### src/rtl/aesl_dl_pkg.sv
// Shared types and helpers for the N-process deadlock monitor.
// Monitors with NPROC up to MAX_NPROC are supported by these helpers.
package aesl_dl_pkg;

    localparam int MAX_NPROC = 16;

    typedef enum logic [1:0] {
        IDLE,
        SCAN,
        DETECTED
    } dl_state_e;

    typedef struct packed {
        logic        found;
        logic [31:0] idx;
    } lowest_t;

    // Lowest set bit of vec at or above min_idx; found=0 when none qualifies.
    function automatic lowest_t lowest_set(input logic [MAX_NPROC-1:0] vec,
                                           input int                   min_idx);
        lowest_t r;
        r.found = 1'b0;
        r.idx   = '0;
        for (int i = MAX_NPROC - 1; i >= 0; i--) begin
            if (vec[i] && (i >= min_idx)) begin
                r.found = 1'b1;
                r.idx   = 32'(i);
            end
        end
        return r;
    endfunction

    // Row i of a flattened nproc x nproc wait-for matrix, upper bits zeroed.
    function automatic logic [MAX_NPROC-1:0] row(input logic [MAX_NPROC*MAX_NPROC-1:0] wf,
                                                 input int                             nproc,
                                                 input int                             i);
        logic [MAX_NPROC-1:0] r;
        r = MAX_NPROC'(wf >> (i * nproc));
        for (int j = 0; j < MAX_NPROC; j++) begin
            if (j >= nproc) r[j] = 1'b0;
        end
        return r;
    endfunction

endpackage

### src/rtl/aesl_dl_prio_enc.sv
// Lowest-set-bit encoder with a floor: bits below i_floor are ignored.
// i_floor is one bit wider than the index so "above the last process" is expressible.
module aesl_dl_prio_enc #(
    parameter int W     = 2,
    parameter int IDX_W = 1
) (
    input  logic [W-1:0]     i_vec,
    input  logic [IDX_W:0]   i_floor,
    output logic             o_found,
    output logic [IDX_W-1:0] o_idx
);
    import aesl_dl_pkg::*;

    logic [MAX_NPROC-1:0] w_vec_ext;
    lowest_t              w_res;

    // Zero-extend the request vector to the helper's fixed width.
    // NOTE: every variable assigned in always_comb gets a default first, so no latch is inferred.
    always_comb begin
        w_vec_ext        = '0;
        w_vec_ext[W-1:0] = i_vec;
    end

    assign w_res   = lowest_set(w_vec_ext, int'(i_floor));
    assign o_found = w_res.found;
    assign o_idx   = IDX_W'(w_res.idx);

endmodule

### src/rtl/aesl_deadlock_monitor_n.sv
// Deadlock monitor for an NPROC-process dataflow region.
// Waits for a stable non-empty blocked set, walks the wait-for graph one hop per
// cycle from each blocked candidate in turn, and reports the first cycle found.
// Optional macro AESL_DL_DISPLAY_EN prints one line per detection (simulation only).
module aesl_deadlock_monitor_n #(
    parameter int NPROC         = 2,
    parameter int STABLE_CYCLES = 4
) (
    input  logic                                       clock,
    input  logic                                       reset,
    input  logic [NPROC-1:0]                           proc_idle,
    input  logic [NPROC-1:0]                           proc_ready_pending,
    input  logic [NPROC*NPROC-1:0]                     wait_for,
    input  logic                                       clear,
    output logic                                       busy,
    output logic                                       dl_detect,
    output logic [((NPROC > 2) ? $clog2(NPROC) : 1)-1:0] dl_origin,
    output logic [NPROC-1:0]                           dl_cycle_mask
);
    import aesl_dl_pkg::*;

    localparam int IDX_W = (NPROC > 2) ? $clog2(NPROC) : 1;
    localparam int CNT_W = $clog2(STABLE_CYCLES + 1);
    localparam logic [CNT_W-1:0] CNT_MAX   = CNT_W'(STABLE_CYCLES);
    localparam logic [IDX_W-1:0] STEP_LAST = IDX_W'(NPROC - 1);

    dl_state_e          r_state, w_state_nxt;
    logic [NPROC-1:0]   r_blocked_q;
    logic [CNT_W-1:0]   r_cnt;
    logic [IDX_W-1:0]   r_origin, r_cur, r_step;
    logic [NPROC-1:0]   r_visited;
    logic [IDX_W-1:0]   r_dl_origin;
    logic [NPROC-1:0]   r_dl_cycle_mask;

    logic [NPROC-1:0]   w_blocked, w_row, w_edges;
    logic [MAX_NPROC*MAX_NPROC-1:0] w_wf_ext;
    logic               w_stable, w_changed, w_advance;
    logic               w_nxt_found, w_cand_found;
    logic [IDX_W-1:0]   w_nxt_idx, w_cand_idx;
    logic [IDX_W:0]     w_cand_floor;

    // When every process is pending the region is draining, so nothing counts as blocked.
    assign w_blocked = proc_idle & proc_ready_pending & ~{NPROC{&proc_ready_pending}};
    assign w_changed = (w_blocked != r_blocked_q);
    assign w_stable  = !w_changed && (|w_blocked);

    // Widen the wait-for matrix to the helper's fixed width.
    always_comb begin
        w_wf_ext                  = '0;
        w_wf_ext[NPROC*NPROC-1:0] = wait_for;
    end

    // Valid outgoing edges of the current walk node: blocked targets, no self loop.
    assign w_row   = NPROC'(row(w_wf_ext, NPROC, int'(r_cur)));
    assign w_edges = w_row & w_blocked & ~(NPROC'(1) << r_cur);

    // In IDLE the candidate is the lowest blocked process; in SCAN the next one above origin.
    assign w_cand_floor = (r_state == IDLE) ? '0 : ((IDX_W+1)'(r_origin) + (IDX_W+1)'(1));

    aesl_dl_prio_enc #(.W(NPROC), .IDX_W(IDX_W)) u_nxt_enc (
        .i_vec   (w_edges),
        .i_floor ('0),
        .o_found (w_nxt_found),
        .o_idx   (w_nxt_idx)
    );

    aesl_dl_prio_enc #(.W(NPROC), .IDX_W(IDX_W)) u_cand_enc (
        .i_vec   (w_blocked),
        .i_floor (w_cand_floor),
        .o_found (w_cand_found),
        .o_idx   (w_cand_idx)
    );

    // Take one more hop: an edge exists, it does not close the cycle, and the hop budget remains.
    assign w_advance = w_nxt_found && (w_nxt_idx != r_origin) && (r_step != STEP_LAST);

    // FSM state register.
    // NOTE: sequential state uses non-blocking assignments so every flop samples pre-edge values.
    always_ff @(posedge clock) begin
        if (reset) r_state <= IDLE;
        else       r_state <= w_state_nxt;
    end

    // FSM next-state logic; closing the cycle takes priority over exhausting the hop budget.
    always_comb begin
        w_state_nxt = r_state;
        case (r_state)
            IDLE: begin
                if (!clear && (r_cnt == CNT_MAX) && w_cand_found) w_state_nxt = SCAN;
            end
            SCAN: begin
                if (clear || w_changed)                        w_state_nxt = IDLE;
                else if (w_nxt_found && w_nxt_idx == r_origin) w_state_nxt = DETECTED;
                else if (!w_advance && !w_cand_found)          w_state_nxt = IDLE;
            end
            DETECTED: begin
                if (clear) w_state_nxt = IDLE;
            end
            default: w_state_nxt = IDLE;
        endcase
    end

    // FSM outputs.
    always_comb begin
        busy          = (r_state == SCAN);
        dl_detect     = (r_state == DETECTED);
        dl_origin     = r_dl_origin;
        dl_cycle_mask = r_dl_cycle_mask;
    end

    // Stability tracking: counter restarts on any change, on clear and outside IDLE.
    always_ff @(posedge clock) begin
        if (reset) begin
            r_blocked_q <= '0;
            r_cnt       <= '0;
        end else begin
            r_blocked_q <= w_blocked;
            if (r_state != IDLE || clear || !w_stable) r_cnt <= '0;
            else if (r_cnt != CNT_MAX)                 r_cnt <= r_cnt + CNT_W'(1);
        end
    end

    // Graph walk: load a fresh candidate or take one hop along the lowest-index edge.
    always_ff @(posedge clock) begin
        if (reset) begin
            r_origin  <= '0;
            r_cur     <= '0;
            r_step    <= '0;
            r_visited <= '0;
        end else if (w_state_nxt == SCAN) begin
            if (r_state == SCAN && w_advance) begin
                r_cur     <= w_nxt_idx;
                r_visited <= r_visited | (NPROC'(1) << w_nxt_idx);
                r_step    <= r_step + IDX_W'(1);
            end else begin
                r_origin  <= w_cand_idx;
                r_cur     <= w_cand_idx;
                r_visited <= NPROC'(1) << w_cand_idx;
                r_step    <= '0;
            end
        end
    end

    // Report registers: latched on entry to DETECTED, held there, zero otherwise.
    always_ff @(posedge clock) begin
        if (reset) begin
            r_dl_origin     <= '0;
            r_dl_cycle_mask <= '0;
        end else if (w_state_nxt == DETECTED) begin
            if (r_state == SCAN) begin
                r_dl_origin     <= r_origin;
                r_dl_cycle_mask <= r_visited;
            end
        end else begin
            r_dl_origin     <= '0;
            r_dl_cycle_mask <= '0;
        end
    end

`ifdef AESL_DL_DISPLAY_EN
    string r_members;

    // One report line on the edge that enters DETECTED.
    always @(posedge clock) begin
        if (!reset && r_state == SCAN && w_state_nxt == DETECTED) begin
            r_members = "";
            for (int i = 0; i < NPROC; i++) begin
                if (r_visited[i]) r_members = {r_members, $sformatf(" %0d", i)};
            end
            $display("%0t aesl_deadlock_monitor_n: deadlock origin=%0d cycle_mask=%b members:%s",
                     $time, r_origin, r_visited, r_members);
        end
    end
`endif

endmodule

### config.mk
export PLATFORM = asap7
export DESIGN_NAME = aesl_deadlock_monitor_n
export DESIGN_NICKNAME = d
export VERILOG_FILES = /design/src/rtl/aesl_dl_pkg.sv /design/src/rtl/aesl_dl_prio_enc.sv /design/src/rtl/aesl_deadlock_monitor_n.sv
export SDC_FILE = /design/constraint.sdc
export NUM_CORES = 1
export LEC_CHECK = 0
export BUFFER_PORTS_ARGS = -buffer_cell BUFx4_ASAP7_75t_R
export CAP_MARGIN = 15
export CORE_MARGIN = 2
export CORE_UTILIZATION = 58
export CORNER = TC
export CTS_CLUSTER_SIZE = 30
export DETAILED_ROUTE_END_ITERATION = 12
export GPL_ROUTABILITY_DRIVEN = 0
export PLACE_DENSITY = 0.82
export SLEW_MARGIN = 20
export SYNTH_ARGS = -nofsm -noshare
export SYNTH_HDL_FRONTEND = slang
export SYNTH_HIERARCHICAL = 1
export SYNTH_MINIMUM_KEEP_SIZE = 0
export SYNTH_SLANG_ARGS = --single-unit
### constraint.sdc
# times in ps, capacitances in fF
create_clock -name clock -period 540 [get_ports clock]
set_clock_uncertainty 20 [all_clocks]
set_input_delay 27 -clock clock [delete_from_list [all_inputs] [get_ports clock]]
set_output_delay 27 -clock clock [all_outputs]
set_load 0.5 [all_outputs]
==> flow_summary.toml, run 1 <==
[clock_tree]
cts_tree = "done"
postCtsSetupRepairBufs = 0
root_buffer = "BUFx2"
htree_levels = 1
clockBufferDepth = 2
cts_buffers = 3
clock_latency_ps = 44
clk_pin_slew_ps = 29
cts_sinks = 15

[critical_path]
r2r-start = "r_cur"
worstPathRequired_ps = 556
r2r_cells = 9
r2r_setup_slack_ps = 196
worstSetupStartpointType = "flop"
crit_end = "r_step"
cp_max_fo = 10
worst_ep_arrival_time_ps = 360
end_kind = "flop"
crit_start = "r_cur"
r2r_end = "r_step"
critPathKind = "reg -> reg"

[finish]
antenna_cells = 0
multi_input_area_um2 = 7.42
synthToLayoutAreaGrowth_pct = 21.8
fill_cells = 115
regArea_um2 = 4.37
drive_gt1_share_pct = 37.9
post-route-util_pct = 74.2
layout.nets = 144

[die]
die_area_um2 = 76.7
die_h_um = 8.76
io_pins = 16
initial_core_util_pct = 60.9
rows = 17
core-area_um2 = 21.6
dieWidth_um = 8.76

[routing]
m2_length_um = 82
ant_nets = 0
vias = 955
dr.pass1.iters = 4
finalWirelength_um = 213
route.detailed.drc = 0
wl_m3_um = 101
routed_via_density = 5.75
drt_iter0_markers = 26
wire_per_inst_um = 1.28
wl_m4_um = 17

[timing]
hold_viol = 0
grt_setup_unrepaired = "no"
max-slew-margin-rel_pct = 82.7
setup_tns_ps = 0
worst_slew_pin_slew_ps = 55.3
setup-violations-final = 0
finalCritPeriodShare_pct = 63.7
fin_crit_ps = 344
fmax_mhz = 2910
slew_violations = 0

[yosys]
ys_ff_latch = 15
yosysUniqueCellTypes = 28
synth_ff_type = "DFFHQNx1"
synth-async-reset-ratio_pct = 0
synth_top_area_share_pct = 33.3
yosys_warnings = 34
yosysSeqAreaShare_pct = 33.3
synthCells = 112
synth_area_leaders = "DFFHQNx1 33%, AND2x2 6.7%, INVx1 6.7%"
yosysTopAreaCell = "DFFHQNx1"
avgSynthCellArea_um2 = 0.117
synthesis.area_um2 = 13.1

[placement]
dp.final_hpwl_um = 177
port_buffers = 13

[global_route]
grt_pass1_wl_um = 372
grt_usage_pct = 3.63
grt_max_degree = 11
grt_pass1_vias = 932
grt_overflow = 0

[flow_run]
max_cap_violations = 0

[power_and_ir_drop]
ir_drop_mv = 1.91
powerDensity_nw_per_um2 = 4070
p_leak_nw = 15.1

[run_status]
outcome = "completed"

[min_path]
hp-class = "in -> reg"
## cells by family after synthesis
| logic type | share of synthesized area [%] |
|---|---|
| and+or+nand+nor | 31.6 |
| other | 0.333 |
| buffers and inverters | 9.88 |
| xor gates and xnor gates | 2.44 |
| AOI/OAI and AO/OA | 22.4 |
| DFF | 33.3 |
## how the worst min path moves through the flow
stage	start	end	slack (ps)	cells after the start
4_1_cts	proc_ready_pending[0]	r_blocked_q[1]	6	4
5_1_grt	proc_ready_pending[0]	r_blocked_q[1]	6	4
6_report	proc_ready_pending[0]	r_blocked_q[1]	7	4
3_5_place_dp	reset	r_state[0]	33	2
2_1_floorplan	reset	r_state[0]	4	1
3_3_place_gp	reset	r_state[0]	33	2
## Yosys cell counts, drive strengths merged (2+ instances only)
cell and n:
XOR2 2, OR2 2, OAI21 3, DFFHQN 15, AND2 13, AND3 7, NAND2 6, OR3 5
BUF 2, OA21 2, AOI21 2, OA211 5, AO21 5, AO32 2, NOR2 7, INV 24
AOI211 3
## metrics by stage
step / setup slack, ps / power [W] / std cells / hold WS, ps / cell area (um2)
final: 196 / 0.0000650 / 166 / 7.10 / 16.0
after global placement: 162 / 0.0000415 / 159 / 33.1 / 15.4
after floorplan: 190 / 0.0000392 / 114 / 4.41 / 13.2
after detailed placement: 159 / 0.0000416 / 159 / 33.5 / 15.4
after global routing: 184 / 0.0000666 / 166 / 5.56 / 16.0
after CTS: 197 / 0.0000652 / 166 / 5.52 / 16.0
## area by class of cell
cell class                 count  area share, %
timing repair buffer          16           9.66
tie                            3          0.820
inverter                      24           6.93
multi-input combinational     70           46.4
tap                           34           6.20
sequential                    15           27.3
clock buffer                   4           2.64
## placed cells by master (no fill, tap or decap), drive strengths merged
| master | instances |
|---|---|
| DFFHQN | 15 |
| OA31 | 1 |
| AND4 | 1 |
| NAND2 | 6 |
| OAI21 | 3 |
| XOR2 | 2 |
| NOR3 | 1 |
| NOR2 | 7 |
| AO221 | 1 |
| OA21 | 2 |
| INV | 24 |
| TIELO | 3 |
| AOI21 | 2 |
| OR2 | 2 |
| OR5 | 1 |
| BUF | 20 |
| AOI211 | 3 |
| AO32 | 2 |
| OR4 | 1 |
| AO21 | 5 |
| AND3 | 7 |
| OR3 | 5 |
| AND2 | 13 |
| OA211 | 5 |
## worst max-delay path, stage by stage (launching register included)
cell and delay, ps:
DFFHQNx1 64, INVx1 14, AND3x1 28, INVx1 9, OA211x2 35, XOR2x2 38, AO221x1 30, OA31x2 45
AND2x2 28, OA21x2 20
## registers in the layout, indices dropped and copies added (netlist names)
signal,count
r_cur,1
dl_origin,1
r_cnt,3
r_step,1
r_origin,1
dl_cycle_mask,2
r_visited,2
r_state,2
r_blocked_q,2
## what timing repair did
| item | in CTS | in global routing |
|---|---|---|
| endpoints found under the hold margin | 2 | 0 |
| hold buffers | 3 | 0 |
| setup endpoints to repair | 0 | 0 |
| gates resized for setup | 0 | 0 |
## power by group
group          leakage, nW  switching, W  internal, W    total, W
Clock                0.512     0.0000110    0.0000134   0.0000245
Combinational         11.3    0.00000339   0.00000412  0.00000752
Sequential            3.29   0.000000194    0.0000328   0.0000330
Total                 15.1     0.0000146    0.0000504   0.0000650
## metal layers
metal	GRT usage [%]	share of wire, %
M6	0	0
M2	7.36	38
M7	0	0
M3	6.96	47
M5	1.82	5.2
M4	1.58	8.0
Note: power is estimated with default switching activity, not from simulation.
==> run 2, diff against run 1 <==
Settings changed: CORE_UTILIZATION 58 to 55, PLACE_DENSITY 0.82 to 0.79.
Clock period 540 ps to 330 ps, I/O delays scaled along.
==> run 2 against run 1 <==
Against the previous run: first-iteration DRC count decreased by 15%; power increased by 65%; non-clock buffer count increased by 8; core utilization grew 2.8 points; combinational power increased by 78%; global-route usage is 0.47 points higher; clock-buffer cell count did not move; cell area up 6.2%; critical endpoint unchanged; largest power group unchanged; highest routed layer unchanged.
==> flow_summary.toml, run 2 (synthesized netlist as in run 1, its figures left out) <==
[run_status]
outcome = "completed"

[routing]
finalWirelength_um = 240
vias = 1000
ant_nets = 0
routed_via_density = 5.71
dr.pass1.iters = 2
route.detailed.drc = 0
wire_per_inst_um = 1.37
drt_iter0_markers = 22

[critical_path]
worst_ep_arrival_time_ps = 345
worstSetupStartpointType = "flop"
r2r_setup_slack_ps = 1
r2r_cells = 9
worstPathRequired_ps = 346
r2r_end = "r_step"
end_kind = "flop"
r2r-start = "r_cur"
cp_max_fo = 5
critPathKind = "reg -> reg"

[power_and_ir_drop]
power_frac_seq_pct = 50.4
p_leak_nw = 16.9
swShare_pct = 22.6
powerDensity_nw_per_um2 = 6320
power.total_w = 0.000107
comb_power_share_pct = 12.5
intPower_w = 0.0000830
power.share.clock_pct = 37.1
ir_drop_mv = 3.58
switching_power_w = 0.0000243

[timing]
fmax_mhz = 3040
fin_crit_ps = 329
setup_tns_ps = 0
slew_violations = 0
setup-violations-final = 0
finalCritPeriodShare_pct = 99.7
hold_viol = 0
max-slew-margin-rel_pct = 83.4
worst_slew_pin_slew_ps = 53.1
grt_setup_unrepaired = "yes"

[clock_tree]
cts_buffers = 3
clockBufferDepth = 2
clk_pin_slew_ps = 29
htree_levels = 1
root_buffer = "BUFx2"
cts_sinks = 15
cts_tree = "done"
clock_latency_ps = 44
postCtsSetupRepairBufs = 0

[finish]
synthToLayoutAreaGrowth_pct = 29.3
layout_commonest_cell = "INVx1"
fill_cells = 104
drive_gt1_share_pct = 43.3
layout.nets = 153
post-route-util_pct = 77.0
finalInstanceArea_um2 = 17.0
largest_register_ffs = 3
regMostFlops = "r_cnt"
final_cell_mix = "19 x INVx1, 15 x DFFHQNx1, 13 x BUFx4"
antenna_cells = 0

[die]
dieWidth_um = 8.89
core-area_um2 = 22.1
die_h_um = 8.89
initial_core_util_pct = 59.6
io_pins = 16
rows = 17
die_area_um2 = 79.0

[flow_run]
max_cap_violations = 0

[min_path]
min-delay-start = "reset"
hold_end = "r_state[0]"
hp-class = "in -> reg"
hold_depth = 4

[global_route]
grt_usage_pct = 4.09
grt_pass1_vias = 992
grt_pass1_wl_um = 416
grt_max_degree = 10
grt_overflow = 0

[placement]
placed_cell_area_um2 = 16.0
dp.final_hpwl_um = 183
port_buffers = 13
## run 2: cell count changes in the layout (fill, tap and decap cells not counted), sizes merged
cell  previous run  this run
BUF             20        28
OA31             1         2
## run 2: repair_timing
item                       in CTS  in global routing
gates cloned                    1                  0
pin swaps                       1                  2
gates resized for setup         0                  1
setup endpoints to repair       1                  4
hold endpoints to repair        9                  0
hold buffers                    4                  0
## run 2: critical path, cell delays in order, from the launching register on
cell and delay [ps]:
DFFHQNx1 58, INVx1 12, AND3x1 27, INVx1 10, OA211x2 35, XOR2x2 37, AO221x1 36, OA31x2 41
AND2x4 24, OA21x2 20
## run 2: worst max-delay path by stage
| stage | start | to | slack (ps) |
|---|---|---|---|
| after floorplan | r_cur | r_step | 2 |
| after global placement | proc_ready_pending[1] | r_step | -27 |
| after detailed placement | proc_ready_pending[1] | r_step | -34 |
| after CTS | r_cur | r_step | 0.9 |
| after global routing | r_cur | r_step | -5 |
| final | r_cur | r_step | 1 |
## run 2: final cells by class
| class | count | area [um2] | share of cell area [%] |
|---|---|---|---|
| clock buffers | 4 | 0.423 | 2.49 |
| inverters | 24 | 1.12 | 6.61 |
| multi-input cells | 71 | 7.71 | 45.4 |
| flip-flops and latches | 15 | 4.37 | 25.8 |
| well taps | 34 | 0.991 | 5.84 |
| tie cells | 3 | 0.131 | 0.773 |
| repair buffers | 24 | 2.23 | 13.1 |
## run 2: per-stage QoR
stage	hold slack (ps)	worst slack, ps	instances
after floorplan	-6.10	1.59	114
after global placement	21.7	-26.8	166
after detailed placement	22.3	-33.6	166
after CTS	3.20	0.851	175
after global routing	2.94	-5.40	175
final	3.49	0.993	175
## run 2: power groups by stage
stage	sequential [W]	clock (W)	combinational (W)
floorplan	0.0000564	0	0.00000780
global placement	0.0000564	0	0.0000121
detailed placement	0.0000564	0	0.0000122
CTS	0.0000541	0.0000401	0.0000132
global route	0.0000541	0.0000421	0.0000138
finish	0.0000541	0.0000398	0.0000134
## run 2: metal layers
layer	wire [um]	global-route usage, %
M2	86	8.22
M3	116	8.03
M4	27	1.98
M5	9	1.74
M6	0	0
M7	0	0
==> run 3, diff against run 2 <==
Settings changed: CORE_ASPECT_RATIO set to 0.75.
==> run 3 against run 2 <==
Against the previous run: the flow now finishes with violations (negative setup slack); maximum frequency decreased by 0.42%; first-iteration DRC count decreased by 41%; routed wire length increased by 10%; via count increased by 0.90%; register-to-register slack about the same; largest cell class unchanged; non-clock buffer count increased by 2; clock-buffer cell count unchanged.
==> flow_summary.toml, run 3 (synthesized netlist as in run 1, its figures left out) <==
[run_status]
outcome = "complete, but fails checks"
violations = "negative setup slack"

[finish]
layout_commonest_cell = "INVx1"
antenna_cells = 0
synthToLayoutAreaGrowth_pct = 30.2
fill_cells = 113
regMostFlops = "r_cnt"
instances_no_fill = 173
layout.nets = 155
drive_gt1_share_pct = 44.1
largest_register_ffs = 3
final_cell_mix = "19 x INVx1, 15 x DFFHQNx1, 13 x BUFx4"
finalInstanceArea_um2 = 17.1
post-route-util_pct = 75.9

[clock_tree]
cts_buffers = 3
root_buffer = "BUFx2"
cts_sinks = 15
clk_pin_slew_ps = 29
clock_latency_ps = 44
htree_levels = 1
clockBufferDepth = 2
cts_tree = "done"

[timing]
finalCritPeriodShare_pct = 100
worst_slew_pin_slew_ps = 58.9
whs_ps = 3.65
setup_ws_ps = -0.390
grt_setup_unrepaired = "yes"
hold_viol = 0
slew_violations = 0
max-slew-margin-rel_pct = 81.6
setup-violations-final = 1
fmax_mhz = 3030
fin_crit_ps = 330

[die]
core-area_um2 = 22.5
die_h_um = 8.23
dieWidth_um = 9.64
initial_core_util_pct = 58.3
die_area_um2 = 79.4
io_pins = 16
rows = 15

[routing]
dr.pass1.iters = 2
vias = 1009
routed_via_density = 5.83
wire_per_inst_um = 1.53
drt_iter0_markers = 13
ant_nets = 0
route.detailed.drc = 0
finalWirelength_um = 265

[critical_path]
cp_max_fo = 5
critPathKind = "reg -> reg"
worst_ep_arrival_time_ps = 347
worstSetupStartpointType = "flop"
worstPathRequired_ps = 346
end_kind = "flop"

[global_route]
grt_max_degree = 10
grt_pass1_vias = 1019
grt_overflow = 0
grt_pass1_wl_um = 446
grt_usage_pct = 4.36

[power_and_ir_drop]
powerDensity_nw_per_um2 = 6330
p_leak_nw = 17.4
ir_drop_mv = 3.99

[placement]
dp.final_hpwl_um = 196
port_buffers = 13
place_ws_ps = -34.9
placed_cell_area_um2 = 16.0
place_inst = 163

[flow_run]
max_cap_violations = 0

[min_path]
hp-class = "in -> reg"
[run 3: cell types whose count changed in the layout (fill, tap and decap cells not counted), sizes merged]
cell / previous run / this run
BUF: 28 / 30
[run 3: critical path, cell delays in order (launching register included)]
cell      delay [ps]
DFFHQNx1          59
INVx1             12
AND3x1            27
INVx1             10
OA211x2           34
XOR2x2            37
AO221x1           37
OA31x2            42
AND2x4            22
OA21x2            19
[run 3: area by class of cell]
class | count | area, um2 | area share [%]
Multi-Input combinational cell | 71 | 7.77 | 45.4
Sequential cell | 15 | 4.37 | 25.6
Timing Repair Buffer | 26 | 2.41 | 14.1
Inverter | 24 | 1.12 | 6.56
Tap cell | 30 | 0.875 | 5.12
Clock buffer | 4 | 0.423 | 2.47
Tie cell | 3 | 0.131 | 0.767
[run 3: worst paths after layout]
check	to	cells past startpoint	slack, ps	startpoint
min	r_state[0]	4	4	reset
max reg2reg	r_step	9	-0.4	r_cur
min reg2reg	r_visited[1]	1	36	r_visited[1]
max	r_step	9	-0.4	r_cur
[run 3: through the flow]
stage,power (W),TNS [ps]
after floorplan,0.0000642,0
after global placement,0.0000688,-160
after detailed placement,0.0000690,-239
after CTS,0.000108,-4.65
after global routing,0.000111,-50.8
final,0.000108,-0.390
[run 3: power by group]
group          internal [W]   total, W  switching [W]
Combinational    0.00000751  0.0000138     0.00000627
Sequential        0.0000537  0.0000541    0.000000325
Clock             0.0000220  0.0000403      0.0000183
[run 3: timing repair]
item	in CTS	in global routing
pin swaps	9	6
endpoints found under the hold margin	9	0
setup buffers	0	1
gates resized for setup	0	2
hold buffers	4	0
gates cloned	1	0
endpoints found under the setup margin	4	9
[run 3: layer usage]
| layer | wire, um | GRT usage, % | vias up |
|---|---|---|---|
| M7 | 0 | 0 | - |
| M6 | 0 | 0 | 0 |
| M5 | 11 | 1.35 | 0 |
| M4 | 26 | 2.04 | 10 |
| M3 | 127 | 8.68 | 57 |
| M2 | 99 | 9.12 | 513 |
| M1 | - | - | 429 |
